## src/rtl/bf_prog_loader.sv

```systemverilog
// Brainfuck program loader: filters UART bytes, run-length packs + - > <,
// and streams 8-bit instruction words into program memory ending with END.
module bf_prog_loader #(
  parameter int ADDR_W = 5,
  parameter int DATA_W = 8
) (
  input  logic              clk_i,
  input  logic              rst_i,
  input  logic              prog_mode_i,
  input  logic              rx_valid_i,
  input  logic [7:0]        rx_data_i,
  output logic              mem_we_o,
  output logic [ADDR_W-1:0] mem_addr_o,
  output logic [DATA_W-1:0] mem_wdata_o,
  output logic              busy_o,
  output logic [ADDR_W:0]   prog_len_o,
  output logic              overflow_o,
  output logic              bracket_err_o
);

  localparam logic [2:0] S_IDLE  = 3'd0;
  localparam logic [2:0] S_LOAD  = 3'd1;
  localparam logic [2:0] S_FLUSH = 3'd2;
  localparam logic [2:0] S_ENDW  = 3'd3;
  localparam logic [2:0] S_DONE  = 3'd4;

  localparam logic [DATA_W-1:0] END_W = '1;
  localparam logic [ADDR_W:0]   ONE   = 1;
  localparam logic [ADDR_W:0]   DMAX  = '1;

  logic [2:0]        state, state_n;
  logic              mode_q, mode_q2;
  logic              rise, fall;
  logic              pv, pv_n;
  logic [2:0]        po, po_n;
  logic [4:0]        pc, pc_n;
  logic [ADDR_W:0]   depth, depth_n;
  logic              berr_set;
  logic              wr;
  logic [DATA_W-1:0] wr_word;
  logic              is_bf, is_term;
  logic [2:0]        op;
  logic              full;

  assign rise    = mode_q & ~mode_q2;
  assign fall    = ~mode_q & mode_q2;
  assign is_term = (rx_data_i == 8'h21);
  assign full    = prog_len_o[ADDR_W];

  always_comb begin
    is_bf = 1'b1;
    op    = 3'd0;
    case (rx_data_i)
      8'h3E:   op = 3'd0;
      8'h3C:   op = 3'd1;
      8'h2B:   op = 3'd2;
      8'h2D:   op = 3'd3;
      8'h2E:   op = 3'd4;
      8'h2C:   op = 3'd5;
      8'h5B:   op = 3'd6;
      8'h5D:   op = 3'd7;
      default: is_bf = 1'b0;
    endcase
  end

  always_comb begin
    state_n  = state;
    pv_n     = pv;
    po_n     = po;
    pc_n     = pc;
    depth_n  = depth;
    berr_set = 1'b0;
    wr       = 1'b0;
    wr_word  = {po, pc};
    if (rise) begin
      state_n = S_LOAD;
      pv_n    = 1'b0;
      depth_n = '0;
    end else begin
      unique case (state)
        S_LOAD: begin
          if (rx_valid_i && is_bf) begin
            if (!op[2] && pv && po == op && pc != 5'd31) begin
              pc_n = pc + 5'd1;
            end else begin
              wr   = pv;
              pv_n = 1'b1;
              po_n = op;
              pc_n = 5'd0;
            end
            if (op == 3'd6 && depth != DMAX)
              depth_n = depth + ONE;
            if (op == 3'd7) begin
              if (depth == '0) berr_set = 1'b1;
              else depth_n = depth - ONE;
            end
          end
          if ((rx_valid_i && is_term) || fall) begin
            // a char landing with the mode drop is still owed a slot
            if (rx_valid_i && is_bf) begin
              state_n = S_FLUSH;
            end else if (pv) begin
              wr      = 1'b1;
              pv_n    = 1'b0;
              state_n = S_ENDW;
            end else begin
              wr       = 1'b1;
              wr_word  = END_W;
              berr_set = (depth != '0);
              state_n  = S_DONE;
            end
          end
        end
        S_FLUSH: begin
          wr      = pv;
          pv_n    = 1'b0;
          state_n = S_ENDW;
        end
        S_ENDW: begin
          wr       = 1'b1;
          wr_word  = END_W;
          berr_set = (depth != '0);
          state_n  = S_DONE;
        end
        S_IDLE, S_DONE: ;
        default: state_n = S_IDLE;
      endcase
    end
  end

  always_ff @(posedge clk_i or negedge rst_i) begin
    if (!rst_i) begin
      state         <= S_IDLE;
      mode_q        <= 1'b0;
      mode_q2       <= 1'b0;
      pv            <= 1'b0;
      po            <= 3'd0;
      pc            <= 5'd0;
      depth         <= '0;
      mem_we_o      <= 1'b0;
      mem_addr_o    <= '0;
      mem_wdata_o   <= '0;
      busy_o        <= 1'b0;
      prog_len_o    <= '0;
      overflow_o    <= 1'b0;
      bracket_err_o <= 1'b0;
    end else begin
      mode_q   <= prog_mode_i;
      mode_q2  <= mode_q;
      state    <= state_n;
      pv       <= pv_n;
      po       <= po_n;
      pc       <= pc_n;
      depth    <= depth_n;
      mem_we_o <= 1'b0;
      if (rise) begin
        prog_len_o    <= '0;
        overflow_o    <= 1'b0;
        bracket_err_o <= 1'b0;
        busy_o        <= 1'b1;
      end else begin
        if (berr_set) bracket_err_o <= 1'b1;
        if (state == S_DONE) busy_o <= 1'b0;
        if (wr) begin
          if (full) begin
            overflow_o <= 1'b1;
          end else begin
            mem_we_o    <= 1'b1;
            mem_addr_o  <= prog_len_o[ADDR_W-1:0];
            mem_wdata_o <= wr_word;
            prog_len_o  <= prog_len_o + ONE;
          end
        end
      end
    end
  end

endmodule

```

## config.mk

```make
export PLATFORM = ihp-sg13g2
export DESIGN_NAME = bf_prog_loader
export DESIGN_NICKNAME = d
export VERILOG_FILES = /design/src/rtl/bf_prog_loader.sv
export SDC_FILE = /design/constraint.sdc
export NUM_CORES = 1
export LEC_CHECK = 0
export BUFFER_PORTS_ARGS = -buffer_cell sg13g2_buf_2
export CELL_PAD_IN_SITES_DETAIL_PLACEMENT = 2
export CELL_PAD_IN_SITES_GLOBAL_PLACEMENT = 2
export CORE_ASPECT_RATIO = 0.8
export CORE_MARGIN = 20
export CORE_UTILIZATION = 41
export CTS_CLUSTER_SIZE = 5
export DETAILED_ROUTE_END_ITERATION = 12
export PLACE_DENSITY = 0.9
export SYNTH_ARGS = -nofsm -noshare
export SYNTH_HDL_FRONTEND = slang
export SYNTH_SLANG_ARGS = --single-unit
export TNS_END_PERCENT = 10
```

## constraint.sdc

```tcl
create_clock -name clk_i -period 4.8 [get_ports clk_i]
set_clock_uncertainty 0.2 [all_clocks]
set_input_delay 0 -clock clk_i [delete_from_list [all_inputs] [get_ports clk_i]]
set_output_delay 0 -clock clk_i [all_outputs]
set_load 0.005 [all_outputs]
```

# After elaboration in Yosys (flattened, before gate mapping)
# Index checks and enable logic that the tools add are counted.
# word_totals
register_bits,43
in_bits,12
elab_cells,126
# classes
n_addsub,4
eq_ne,21
mux,52
bitwise_logic,7
n_reduce_logical,27
# op_table
cell,count
$eq 8x6->1 const B,7
$mux 6,9
$mux 1,29
$mux 8,3
$pmux 3 s7,1
$eq 8x7->1 const B,2
$pmux 8 s2,1
$add 6x1->6 const B,2
$mux 3,4
$pmux 3 s4,1
$reduce_bool 2->1,6
$eq 3x3->1 const B,3
$reduce_and 2->1,4
$reduce_or 8->1,1
$eq 3x2->1 const B,2
$logic_and 1x1->1,6
$logic_not 6->1,1
$ne 6x6->1 const B,1
$reduce_and 3->1,2
$reduce_bool 6->1,1
$sub 6x1->6 const B,1
$add 5x1->5 const B,1
$mux 5,1
$ne 5x5->1 const B,1
15 further kinds,21

# Logic depth before layout (Yosys ltp)
# Gate-level depths: netlist of the first run.
# logic_depth
word_depth,14
ltp_mapped,9

# Worst setup path before layout of the first run
# No wires, ideal clock.
# synth_path
path_kind,input -> register
startpoint,input rx_data_i[5]
endpoint,register mem_addr_o[1]
arrival_ns,1.277
t_required_ns,4.478
setup_slack_ns,3.201
stages,9
n_path_buf,2
cell_sequence,nand3b_1 > o21ai_1 > a22oi_1 > xnor2_1 > o21ai_1 > buf_4 > a21oi_2 > buf_8 > mux2_1
# synth_via
elab_chain_len,13
elab_cells_between_ends,27
# synth_rtl
item,line_no,rtl
"start, declared",11,"input logic [7:0] rx_data_i,"
branches (longest 9 deep; another with $eq 8x7->1),n/a,
$mux 1 (*),98,if ((rx_valid_i && is_term) || fall) begin
$pmux 1 s3 (*),80,unique case (state)
$mux 1 (*),75,if (rise) begin
$reduce_and 3->1 (no line) (*),n/a,
"end signal, assigned",169,mem_addr_o <= prog_len_o[ADDR_W-1:0];
"end, declared",13,"output logic [ADDR_W-1:0] mem_addr_o,"
# Mark *: on every way between the ends.
# A chain may end at the register's enable or synchronous reset.

# Worst setup path after layout of the first run
# layout_path
startpoint,input rx_data_i[4]
endpoint,register mem_wdata_o[4]
# layout_via
elab_chain_len,13
elab_cells_between_ends,30
# layout_rtl
item,line_no,rtl
branches (longest 13 deep; another with $eq 8x7->1),n/a,
"end signal, assigned",170,mem_wdata_o <= wr_word;
"end, declared",14,"output logic [DATA_W-1:0] mem_wdata_o,"
# Several ways; the timed one is not identified.

==> impl_metrics.py, run 1 <==
metrics = {
    "global_route": {
        "metal3_usage_pct": 10.58,
        "busiest_layer": "Metal2",
        "use_metal4_pct": 0,
        "antenna_found_initial": 0,
        "track_usage_pct": 6.665,
        "grt_max_degree": 9,
        "grt_pass1_vias": 2322,
        "grt_overflow_total": 0,
        "use_metal2_pct": 16.80,
        "grt_pass1_wl_mm": 15.70,
    },
    "sta": {
        "relSlewSlack_pct": 80.57,
        "finalMaxSlewViolations": 0,
        "tns_ns": 0,
        "rsz0062_at_grt": "false",
        "hold_viol": 0,
        "finalSetupViolations": 0,
        "fanout_violations": 0,
        "fmaxAchievable_mhz": 407.8,
        "finalCritPeriodShare_pct": 51.09,
        "layout_min_cycle_time_ns": 2.452,
        "tightest_slew_ns": 0.4872,
    },
    "setup_path": {
        "reg2reg_depth": 7,
        "path_buf_inv": 3,
        "r2r_slack_ns": 2.72,
        "cpPeakStageDelay_ns": 0.35,
        "cpMostUsedCell": "o21ai_1",
        "cp_data_arrival_time_ns": 2.36,
        "r2r-start": "state[0]",
        "cp_max_fo": 8,
        "crit_family": "compound AO/OA/AOI/OAI gates",
        "startpoint_type": "input port",
        "worst_ep_required_time_ns": 4.71,
        "r2r-end": "mem_wdata_o[4]",
        "path_cells": "dlygate4sd3_1 -> buf_2 -> nand3b_1 -> o21ai_1 -> a22oi_1 -> xnor2_1 -> o21ai_1 -> a21oi_2 -> buf_1 -> mux2_1",
        "cpMaxStageDelayCell": "dlygate4sd3_1",
        "crit_type": "input port to flip-flop",
        "crit_path_end_kind": "flip-flop",
    },
    "cts": {
        "clk_pin_slew_ns": 0.06,
        "postCtsHoldBufs": 11,
        "cts_resized": 0,
        "cts_root_buf": "buf_4",
        "clock_latency_ns": 0.23,
        "htreeDepth": 3,
        "cts_max_path_buffers": 2,
        "clock_sink_count": 43,
        "cts_buffers": 9,
        "cts_setup_buffers": 0,
        "cts_tree": "built",
    },
    "placement": {
        "io_buffer_count": 34,
        "place_congestion": 0.5001,
        "hpwl_mm": 7.383,
        "post_dp_cell_area_um2": 4687,
    },
    "floorplanning": {
        "nWellTaps": 0,
        "dieArea_um2": 20610,
        "die_x_um": 155.6,
        "fp.dieH_um": 132.5,
        "num_rows": 23,
        "start_util_pct": 43.75,
        "core-area_um2": 10020,
        "io_pins": 35,
    },
    "finish": {
        "design_area_um2": 5024,
        "final_nets": 342,
        "antenna_cells": 0,
        "area_growth_pct": 14.66,
        "layout-drive-gt1-share_pct": 15.02,
        "fillers": 632,
    },
    "logic_synthesis": {
        "syn_area_per_cell_um2": 16.35,
        "synthesis.nets": 280,
        "synth_cells": 268,
        "synth_cell_types": 34,
        "seq_area_frac_synth_pct": 48.08,
        "yosysWarnings": 1,
        "ys_ff_latch": 43,
        "ys.flop_type": "dfrbpq_1",
        "synthesis.area_um2": 4382,
    },
    "power_and_ir_drop": {
        "power_density_nw_per_um2": 152.6,
        "power.internal_mw": 0.6294,
        "combPwrFrac_pct": 10.1,
        "p_sw_share_pct": 17.85,
        "switchingPower_mw": 0.1368,
        "p_leak_nw": 329.1,
        "ir_drop_mv": 1.493,
        "pwr-share-seq_pct": 69.2,
        "pwr-share-clk_pct": 20.7,
    },
    "routing": {
        "routedWlPerCell_um": 29.23,
        "dr.pass1.iters": 4,
        "route.antenna.remaining_nets": 0,
        "drc_errors": 0,
        "drt_iter0_markers": 97,
        "num_vias": 2125,
        "wl_metal3_mm": 4.293,
        "metal4_length_um": 97,
        "wl_metal2_mm": 5.315,
        "viasPerCell": 6.381,
        "drt_wl_total_mm": 9.732,
    },
    "min_path": {
        "min_from": "rx_data_i[3]",
        "hp-class": "input port to flip-flop",
        "whs_endpoint": "po[2]",
        "whs_path_depth": 5,
    },
    "flow_run": {
        "maxCapViolations": 0,
    },
    "run_status": {
        "outcome": "completed",
    },
}
## cell usage after synthesis (all sizes together), types with 3 or more instances
cell     n  area share, %
a221oi   4            1.3
inv     12            1.5
nor3    17            3.7
nand2   19            3.2
nor4     3           0.75
o21ai   36            7.5
buf      7            2.2
and2    11            2.3
nand3    6            1.2
mux2    20            8.3
dfrbpq  43             48
nand2b  15            3.2
a21o     3           0.87
a21oi   20            4.4
nor2b    6            1.2
nor2    18            3.0
or2     12            2.5
nand4    3           0.75
## tightest hold or removal path, cell delays in order
cell and delay (ns):
buf_2 0.07, nand2b_1 0.05, nor4_1 0.07, or2_1 0.11, mux2_1 0.11
## flip-flops by register name, indices dropped and copies added (netlist names)
signal / flops
mode_q2: 1
busy_o: 1
state: 3
mem_wdata_o: 8
mem_we_o: 1
overflow_o: 1
pv: 1
bracket_err_o: 1
mem_addr_o: 5
mode_q: 1
pc: 5
depth: 6
po: 3
prog_len_o: 6
## cell usage in the layout (no fill, tap or decap), types with 3 or more instances in the layout
cell	count
dfrbpq_1	43
nor2_1	18
buf_2	34
buf_1	13
nor4_1	3
and2_1	11
nor3_1	16
nor2b_1	6
nand3_1	6
nand2b_1	14
inv_1	17
buf_4	9
nand2_1	18
a21oi_1	18
or2_1	11
mux2_1	20
o21ai_1	36
dlygate4sd3_1	11
a21o_1	3
nand4_1	3
a221oi_1	4
## cell type report
| class | instances | area, um2 | share of cell area [%] |
|---|---|---|---|
| Clock buffer | 9 | 130.6 | 2.600 |
| Multi-Input combinational cell | 206 | 2112 | 42.04 |
| Sequential cell | 43 | 2107 | 41.93 |
| Inverter | 12 | 65.32 | 1.300 |
| Clock inverter | 5 | 27.22 | 0.5417 |
| Timing Repair Buffer | 58 | 582.4 | 11.59 |
## how the worst max path moves through the flow
stage	start	end	slack, ns	depth (start not counted)
detailed placement	rx_data_i[4]	mem_wdata_o[1]	2.50	9
CTS	rx_data_i[4]	mem_wdata_o[4]	2.42	10
floorplan	rx_data_i[5]	mem_addr_o[1]	3.20	9
global route	rx_data_i[4]	mem_wdata_o[6]	2.17	10
global placement	rx_data_i[5]	mem_wdata_o[1]	2.67	9
finish	rx_data_i[4]	mem_wdata_o[4]	2.35	10
## metrics by stage
stage	hold slack, ns	util [%]	cells	total power, mW	setup WS, ns
CTS	0.0002710	50.16	333	0.7728	2.416
floorplan	-0.1678	-	268	0.5734	3.201
global route	0.02470	50.16	333	0.7921	2.170
detailed placement	-0.09765	46.79	308	0.6123	2.505
global placement	-0.09982	46.79	308	0.6072	2.674
finish	0.006122	50.16	333	0.7666	2.348
## logic make-up (layout without fill, tap and decap cells)
group	after synthesis	in the layout	share of synthesized area, %
AOI/OAI and AO/OA	65	65	14.53
xor gates and xnor gates	3	3	0.9938
buffers and inverters	19	84	3.727
DFF	43	43	48.08
muxes	20	20	8.282
and+or+nand+nor	118	118	24.39
## routing by layer
layer   share of wire, %  vias to the layer above
Metal2                55                      999
Metal3                44                       22
Metal5              0.25                        -
Metal1                 -                     1101
Metal4               1.0                        3
## power groups by stage
stage	registers [mW]	clock network [mW]	logic (mW)
after floorplan	0.534	0	0.0395
after global placement	0.536	0	0.0716
after detailed placement	0.537	0	0.0752
after CTS	0.531	0.163	0.0792
after global routing	0.532	0.174	0.0862
final	0.530	0.159	0.0776
No activity file was read; power rests on OpenSTA's default activity.
==> inputs of run 2 (changes only) <==
--- a/config.mk
+++ b/config.mk
@@ -10,10 +10,10 @@
 export CELL_PAD_IN_SITES_GLOBAL_PLACEMENT = 2
 export CORE_ASPECT_RATIO = 0.8
 export CORE_MARGIN = 20
-export CORE_UTILIZATION = 41
+export CORE_UTILIZATION = 35
 export CTS_CLUSTER_SIZE = 5
 export DETAILED_ROUTE_END_ITERATION = 12
-export PLACE_DENSITY = 0.9
+export PLACE_DENSITY = 0.82
 export SYNTH_ARGS = -nofsm -noshare
 export SYNTH_HDL_FRONTEND = slang
 export SYNTH_SLANG_ARGS = --single-unit
==> constraint.sdc (replaced) <==
create_clock -name clk_i -period 2.1 [get_ports clk_i]
set_clock_uncertainty 0.2 [all_clocks]
set_input_delay 0 -clock clk_i [delete_from_list [all_inputs] [get_ports clk_i]]
set_output_delay 0 -clock clk_i [all_outputs]
set_load 0.005 [all_outputs]
==> run 2 against run 1 <==
  * Global-route usage decreased by 0.94 points
  * Utilization is 7.2 points lower
  * Routed wire length increased by 1.0%
  * Via count up 2.0%
  * Sequential cell count stayed put
  * Clock-buffer cell count unchanged
  * Worst setup slack got worse by 2.2 ns
  * Clock power is 130% higher
  * Sequential share of layout area decreased by 0.39 points
  * Design area rose by 0.94%
  * Non-clock buffer count rose by 8
  * Critical path type unchanged
  * Critical endpoint is now prog_len_o[2]
  * Largest cell class unchanged
  * Largest power group unchanged
==> impl_metrics.py, run 2 (same netlist as run 1, synthesis figures left out) <==
metrics = {
    "run_status": {
        "outcome": "completed",
    },
    "cts": {
        "clock_latency_ns": 0.23,
        "cts_root_buf": "buf_4",
        "clock_sink_count": 43,
        "cts_resized": 0,
        "clk_pin_slew_ns": 0.05,
        "cts_max_path_buffers": 2,
        "cts_buffers": 9,
        "htreeDepth": 3,
        "cts_tree": "built",
    },
    "floorplanning": {
        "die_x_um": 165.1,
        "io_pins": 35,
        "start_util_pct": 37.15,
        "nWellTaps": 0,
        "dieArea_um2": 23130,
        "num_rows": 25,
        "core-area_um2": 11790,
        "fp.dieH_um": 140.1,
    },
    "setup_path": {
        "cp_data_arrival_time_ns": 1.85,
        "crit_path_end_kind": "flip-flop",
        "worst_ep_required_time_ns": 2.01,
        "path_cells": "dlygate4sd3_1 -> buf_2 -> nand3b_1 -> o21ai_1 -> and4_2 -> o21ai_1 -> o21ai_1 -> buf_1 -> a21oi_1 -> mux2_1",
        "cpMaxStageDelayCell": "dlygate4sd3_1",
        "cp_max_fo": 6,
        "cpMostUsedCell": "o21ai_1",
        "crit_type": "input port to flip-flop",
        "cpPeakStageDelay_ns": 0.34,
        "startpoint_type": "input port",
    },
    "finish": {
        "antenna_cells": 0,
        "multi_input_area_um2": 2112,
        "final_nets": 350,
        "final_common_cell": "dfrbpq_1",
        "layout-drive-gt1-share_pct": 14.96,
        "design_area_um2": 5071,
        "instances_no_fill": 341,
        "regArea_um2": 2107,
        "largestRegisters": "mem_wdata_o (8), depth (6), prog_len_o (6)",
        "area_growth_pct": 15.74,
        "fillers": 790,
        "largest_reg_flops": 8,
        "layout_common_cells": "dfrbpq_1, o21ai_1, buf_2",
        "largest-register": "mem_wdata_o",
    },
    "power_and_ir_drop": {
        "power_density_nw_per_um2": 345.4,
        "ir_drop_mv": 6.165,
        "p_leak_nw": 432.5,
        "power_mw": 1.752,
    },
    "global_route": {
        "grt_max_degree": 9,
        "antenna_found_initial": 0,
        "grt_pass1_wl_mm": 15.13,
        "grt_pass1_vias": 2354,
        "grt_overflow_total": 0,
        "track_usage_pct": 5.725,
    },
    "sta": {
        "fanout_violations": 0,
        "finalCritPeriodShare_pct": 92.02,
        "layout_min_cycle_time_ns": 1.932,
        "relSlewSlack_pct": 86.13,
        "rsz0062_at_grt": "false",
        "finalSetupViolations": 0,
        "finalMaxSlewViolations": 0,
        "hold_viol": 0,
        "tightest_slew_ns": 0.3478,
        "fmaxAchievable_mhz": 517.5,
        "tns_ns": 0,
    },
    "min_path": {
        "hp-class": "input port to flip-flop",
    },
    "placement": {
        "post_dp_cell_area_um2": 4745,
        "place_congestion": 0.5033,
        "hpwl_mm": 7.605,
        "dp.cells": 315,
        "io_buffer_count": 34,
    },
    "routing": {
        "drt_iter0_markers": 82,
        "drt_wl_total_mm": 9.833,
        "dr.pass1.iters": 4,
        "route.antenna.remaining_nets": 0,
        "metal4_length_um": 47,
        "wl_metal2_mm": 5.186,
        "num_vias": 2168,
        "viasPerCell": 6.358,
        "drc_errors": 0,
        "routedWlPerCell_um": 28.84,
        "top_layer": "Metal4",
        "wl_metal3_mm": 4.598,
    },
    "flow_run": {
        "maxCapViolations": 0,
    },
}
[run 2: cell count changes in the layout (fill, tap and decap cells not counted), sizes merged]
| cell | delta |
|---|---|
| buf | +10 |
| dlygate4sd3 | -2 |
[run 2: what timing repair did]
| action | CTS | global route |
|---|---|---|
| hold buffers | 9 | 0 |
| setup buffers | 0 | 3 |
| setup endpoints to repair | 0 | 7 |
| hold endpoints to repair | 12 | 0 |
[run 2: layout make-up]
type / count / share of cell area (%)
sequential: 43 / 41.54
clock buffer: 9 / 2.576
multi-input combinational: 206 / 41.65
timing repair buffer: 66 / 12.42
clock inverter: 5 / 0.5367
inverter: 12 / 1.288
[run 2: critical path, delay by kind of cell]
kind / cells / cell delay [ns]
compound gates: 4 / 0.61
buf+inv: 3 / 0.60
simple gates: 2 / 0.48
mux: 1 / 0.15
[run 2: final timing paths]
path | from | end | slack [ns] | cells after the start
min in group asynchronous | rst_i | state[0] | 0.14 | 2
worst max register to register | depth[0] | depth[1] | 0.33 | 8
worst max-delay path | rx_data_i[4] | prog_len_o[2] | 0.17 | 10
worst min register to register | mode_q | mode_q2 | 0.05 | 0
max in group asynchronous | rst_i | pc[2] | 0.97 | 4
worst min-delay path | prog_mode_i | mode_q | 0.02 | 2
[run 2: routing by layer]
metal / vias up / GRT usage, %
Metal5: - / 0
Metal3: 14 / 9.515
Metal4: 0 / 0
Metal2: 1032 / 13.81
Metal1: 1122 / -
[run 2: report_power, final]
part / switching [mW] / internal [mW]
Sequential: 0.0277 / 1.18
Combinational: 0.0851 / 0.0947
Clock: 0.196 / 0.165
Total: 0.309 / 1.44
[run 2: per-stage QoR]
stage / hold slack [ns] / util [%] / worst slack [ns]
final: 0.02163 / 43.00 / 0.1677
after CTS: 0.007015 / 42.82 / 0.09975
after floorplan: -0.1678 / - / 0.5008
after global routing: 0.002871 / 43.00 / 0.05597
after detailed placement: -0.1080 / 40.23 / 0.2228
after global placement: -0.1077 / 40.23 / 0.2893
==> inputs of run 3 (changes only) <==
==> config.mk (replaced) <==
export PLATFORM = ihp-sg13g2
export DESIGN_NAME = bf_prog_loader
export DESIGN_NICKNAME = d
export VERILOG_FILES = /design/src/rtl/bf_prog_loader.sv
export SDC_FILE = /design/constraint.sdc
export NUM_CORES = 1
export LEC_CHECK = 0
export CELL_PAD_IN_SITES_DETAIL_PLACEMENT = 2
export CELL_PAD_IN_SITES_GLOBAL_PLACEMENT = 2
export CORE_ASPECT_RATIO = 0.8
export CORE_MARGIN = 20
export CORE_UTILIZATION = 37
export CTS_CLUSTER_SIZE = 5
export DETAILED_ROUTE_END_ITERATION = 12
export DONT_BUFFER_PORTS = 1
export PLACE_DENSITY = 0.81
export SYNTH_ARGS = -nofsm -noshare
export SYNTH_HDL_FRONTEND = slang
export SYNTH_SLANG_ARGS = --single-unit
export TNS_END_PERCENT = 10
==> run 3 against run 2 <==
  * Sequential cell count stayed put
  * Clock-buffer cell count stayed put
  * Combinational power fell by 26%
  * Total power is 2.8% lower
  * First-iteration DRC count fell by 7.3%
  * Sequential share of layout area rose by 1.9 points
  * Design area is 4.4% lower
==> impl_metrics.py, run 3 (same netlist as run 1, synthesis figures left out) <==
metrics = {
    "floorplanning": {
        "dieArea_um2": 22200,
        "die_x_um": 161.7,
        "fp.dieH_um": 137.3,
        "num_rows": 25,
        "io_pins": 35,
        "start_util_pct": 38.18,
        "core-area_um2": 11480,
        "nWellTaps": 0,
    },
    "finish": {
        "final_common_cell": "dfrbpq_1",
        "fillers": 764,
        "antenna_cells": 0,
        "layout_common_cells": "dfrbpq_1, o21ai_1, mux2_1",
        "largest-register": "mem_wdata_o",
        "final_nets": 319,
        "area_growth_pct": 10.68,
        "largest_reg_flops": 8,
        "largestRegisters": "mem_wdata_o (8), depth (6), prog_len_o (6)",
        "layout-drive-gt1-share_pct": 6.774,
        "final_util_pct": 42.26,
    },
    "sta": {
        "finalCritPeriodShare_pct": 97.80,
        "layout_min_cycle_time_ns": 2.054,
        "finalMaxSlewViolations": 0,
        "finalSetupViolations": 0,
        "hold_viol": 0,
        "fin_ws_ns": 0.04622,
        "relSlewSlack_pct": 85.94,
        "tightest_slew_ns": 0.3524,
        "fanout_violations": 0,
        "fmaxAchievable_mhz": 486.9,
    },
    "routing": {
        "drt_iter0_markers": 76,
        "route.antenna.remaining_nets": 0,
        "num_vias": 2041,
        "drt_wl_total_mm": 9.256,
        "dr.pass1.iters": 4,
        "drc_errors": 0,
        "routedWlPerCell_um": 29.86,
        "viasPerCell": 6.584,
    },
    "cts": {
        "cts_max_path_buffers": 2,
        "cts_buffers": 9,
        "clk_pin_slew_ns": 0.05,
        "cts_tree": "built",
        "cts_root_buf": "buf_4",
        "clock_latency_ns": 0.23,
        "clock_sink_count": 43,
        "htreeDepth": 3,
    },
    "global_route": {
        "grt_overflow_total": 0,
        "antenna_found_initial": 0,
        "track_usage_pct": 5.624,
        "grt_max_degree": 44,
        "grt_pass1_vias": 2165,
        "grt_pass1_wl_mm": 14.51,
    },
    "run_status": {
        "outcome": "completed",
    },
    "min_path": {
        "whs_path_depth": 5,
        "hp-class": "input port to flip-flop",
    },
    "placement": {
        "io_buffer_count": 0,
        "place_ws_ns": 0.2130,
        "place_congestion": 0.4771,
        "hpwl_mm": 6.687,
    },
    "setup_path": {
        "startpoint_type": "input port",
        "crit_type": "input port to flip-flop",
        "crit_path_end_kind": "flip-flop",
        "worst_ep_required_time_ns": 2.00,
        "cp_data_arrival_time_ns": 1.96,
        "cp_max_fo": 8,
        "reg2reg_depth": 9,
    },
    "flow_run": {
        "maxCapViolations": 0,
    },
    "power_and_ir_drop": {
        "power_density_nw_per_um2": 351.0,
        "ir_drop_mv": 3.589,
        "p_leak_nw": 428.5,
    },
}
## run 3: cell types whose count changed in the layout (fill, tap and decap cells not counted)
cell | before | now
buf_1 | 22 | 18
dlygate4sd3_1 | 9 | 14
a21oi_2 | 2 | 3
dlygate4sd2_1 | 0 | 1
nor2_2 | 0 | 1
nor3_2 | 1 | 2
nor3_1 | 16 | 15
nor2_1 | 18 | 17
a21oi_1 | 18 | 17
buf_2 | 34 | 2
buf_4 | 10 | 9
## run 3: critical path, cell delays in order
cell and delay, ns:
dlygate4sd3_1 0.39, nand3b_1 0.26, o21ai_1 0.14, buf_2 0.14
a21oi_2 0.10, nor3_2 0.13, buf_1 0.20, nand3_1 0.10
dlygate4sd3_1 0.40, a21oi_1 0.08
## run 3: layout make-up
type	instances	area, um2	area share, %
clock inverters	5	27.22	0.5612
repair buffers	35	391.9	8.081
inverters	12	65.32	1.347
clock buffers	9	130.6	2.694
flip-flops and latches	43	2107	43.43
multi-input cells	206	2128	43.88
## run 3: what timing repair did
| item | CTS | global route |
|---|---|---|
| setup buffers | 0 | 2 |
| hold buffers | 15 | 0 |
| endpoints found under the setup margin | 0 | 9 |
| gates resized for setup | 0 | 4 |
| hold endpoints to repair | 56 | 0 |
## run 3: worst paths after layout
path                         startpoint    endpoint  slack [ns]
max                        rx_data_i[4]    depth[1]        0.05
min                        rx_data_i[2]    state[1]       0.008
max reg2reg                    depth[0]    depth[1]        0.10
min reg2reg                      mode_q     mode_q2        0.04
max in group asynchronous         rst_i          pv        1.04
min in group asynchronous         rst_i  overflow_o        0.31
## run 3: per-layer routing
| metal | part of all wire [%] | wire length (um) | track usage [%] |
|---|---|---|---|
| Metal2 | 56 | 5216 | 14.92 |
| Metal4 | 2.5 | 233 | 0 |
| Metal5 | 0.032 | 3 | 0 |
| Metal3 | 41 | 3803 | 8.322 |
## run 3: metrics by stage
stage | TNS [ns] | total power, mW | std cells | cell area [um2] | hold slack, ns
floorplan | 0 | 1.310 | 268 | 4382 | -0.1678
global placement | 0 | 1.335 | 272 | 4365 | -0.1672
detailed placement | 0 | 1.340 | 272 | 4365 | -0.1673
CTS | 0 | 1.717 | 301 | 4768 | 0.001006
global route | -0.5112 | 1.767 | 310 | 4850 | 0.03318
finish | 0 | 1.702 | 310 | 4850 | 0.007673
## run 3: power by group
| group | switching [mW] | total [mW] | internal, mW |
|---|---|---|---|
| registers | 0.0342 | 1.22 | 1.18 |
| clock network | 0.186 | 0.351 | 0.165 |
| logic | 0.0664 | 0.133 | 0.0668 |
| total | 0.287 | 1.70 | 1.41 |
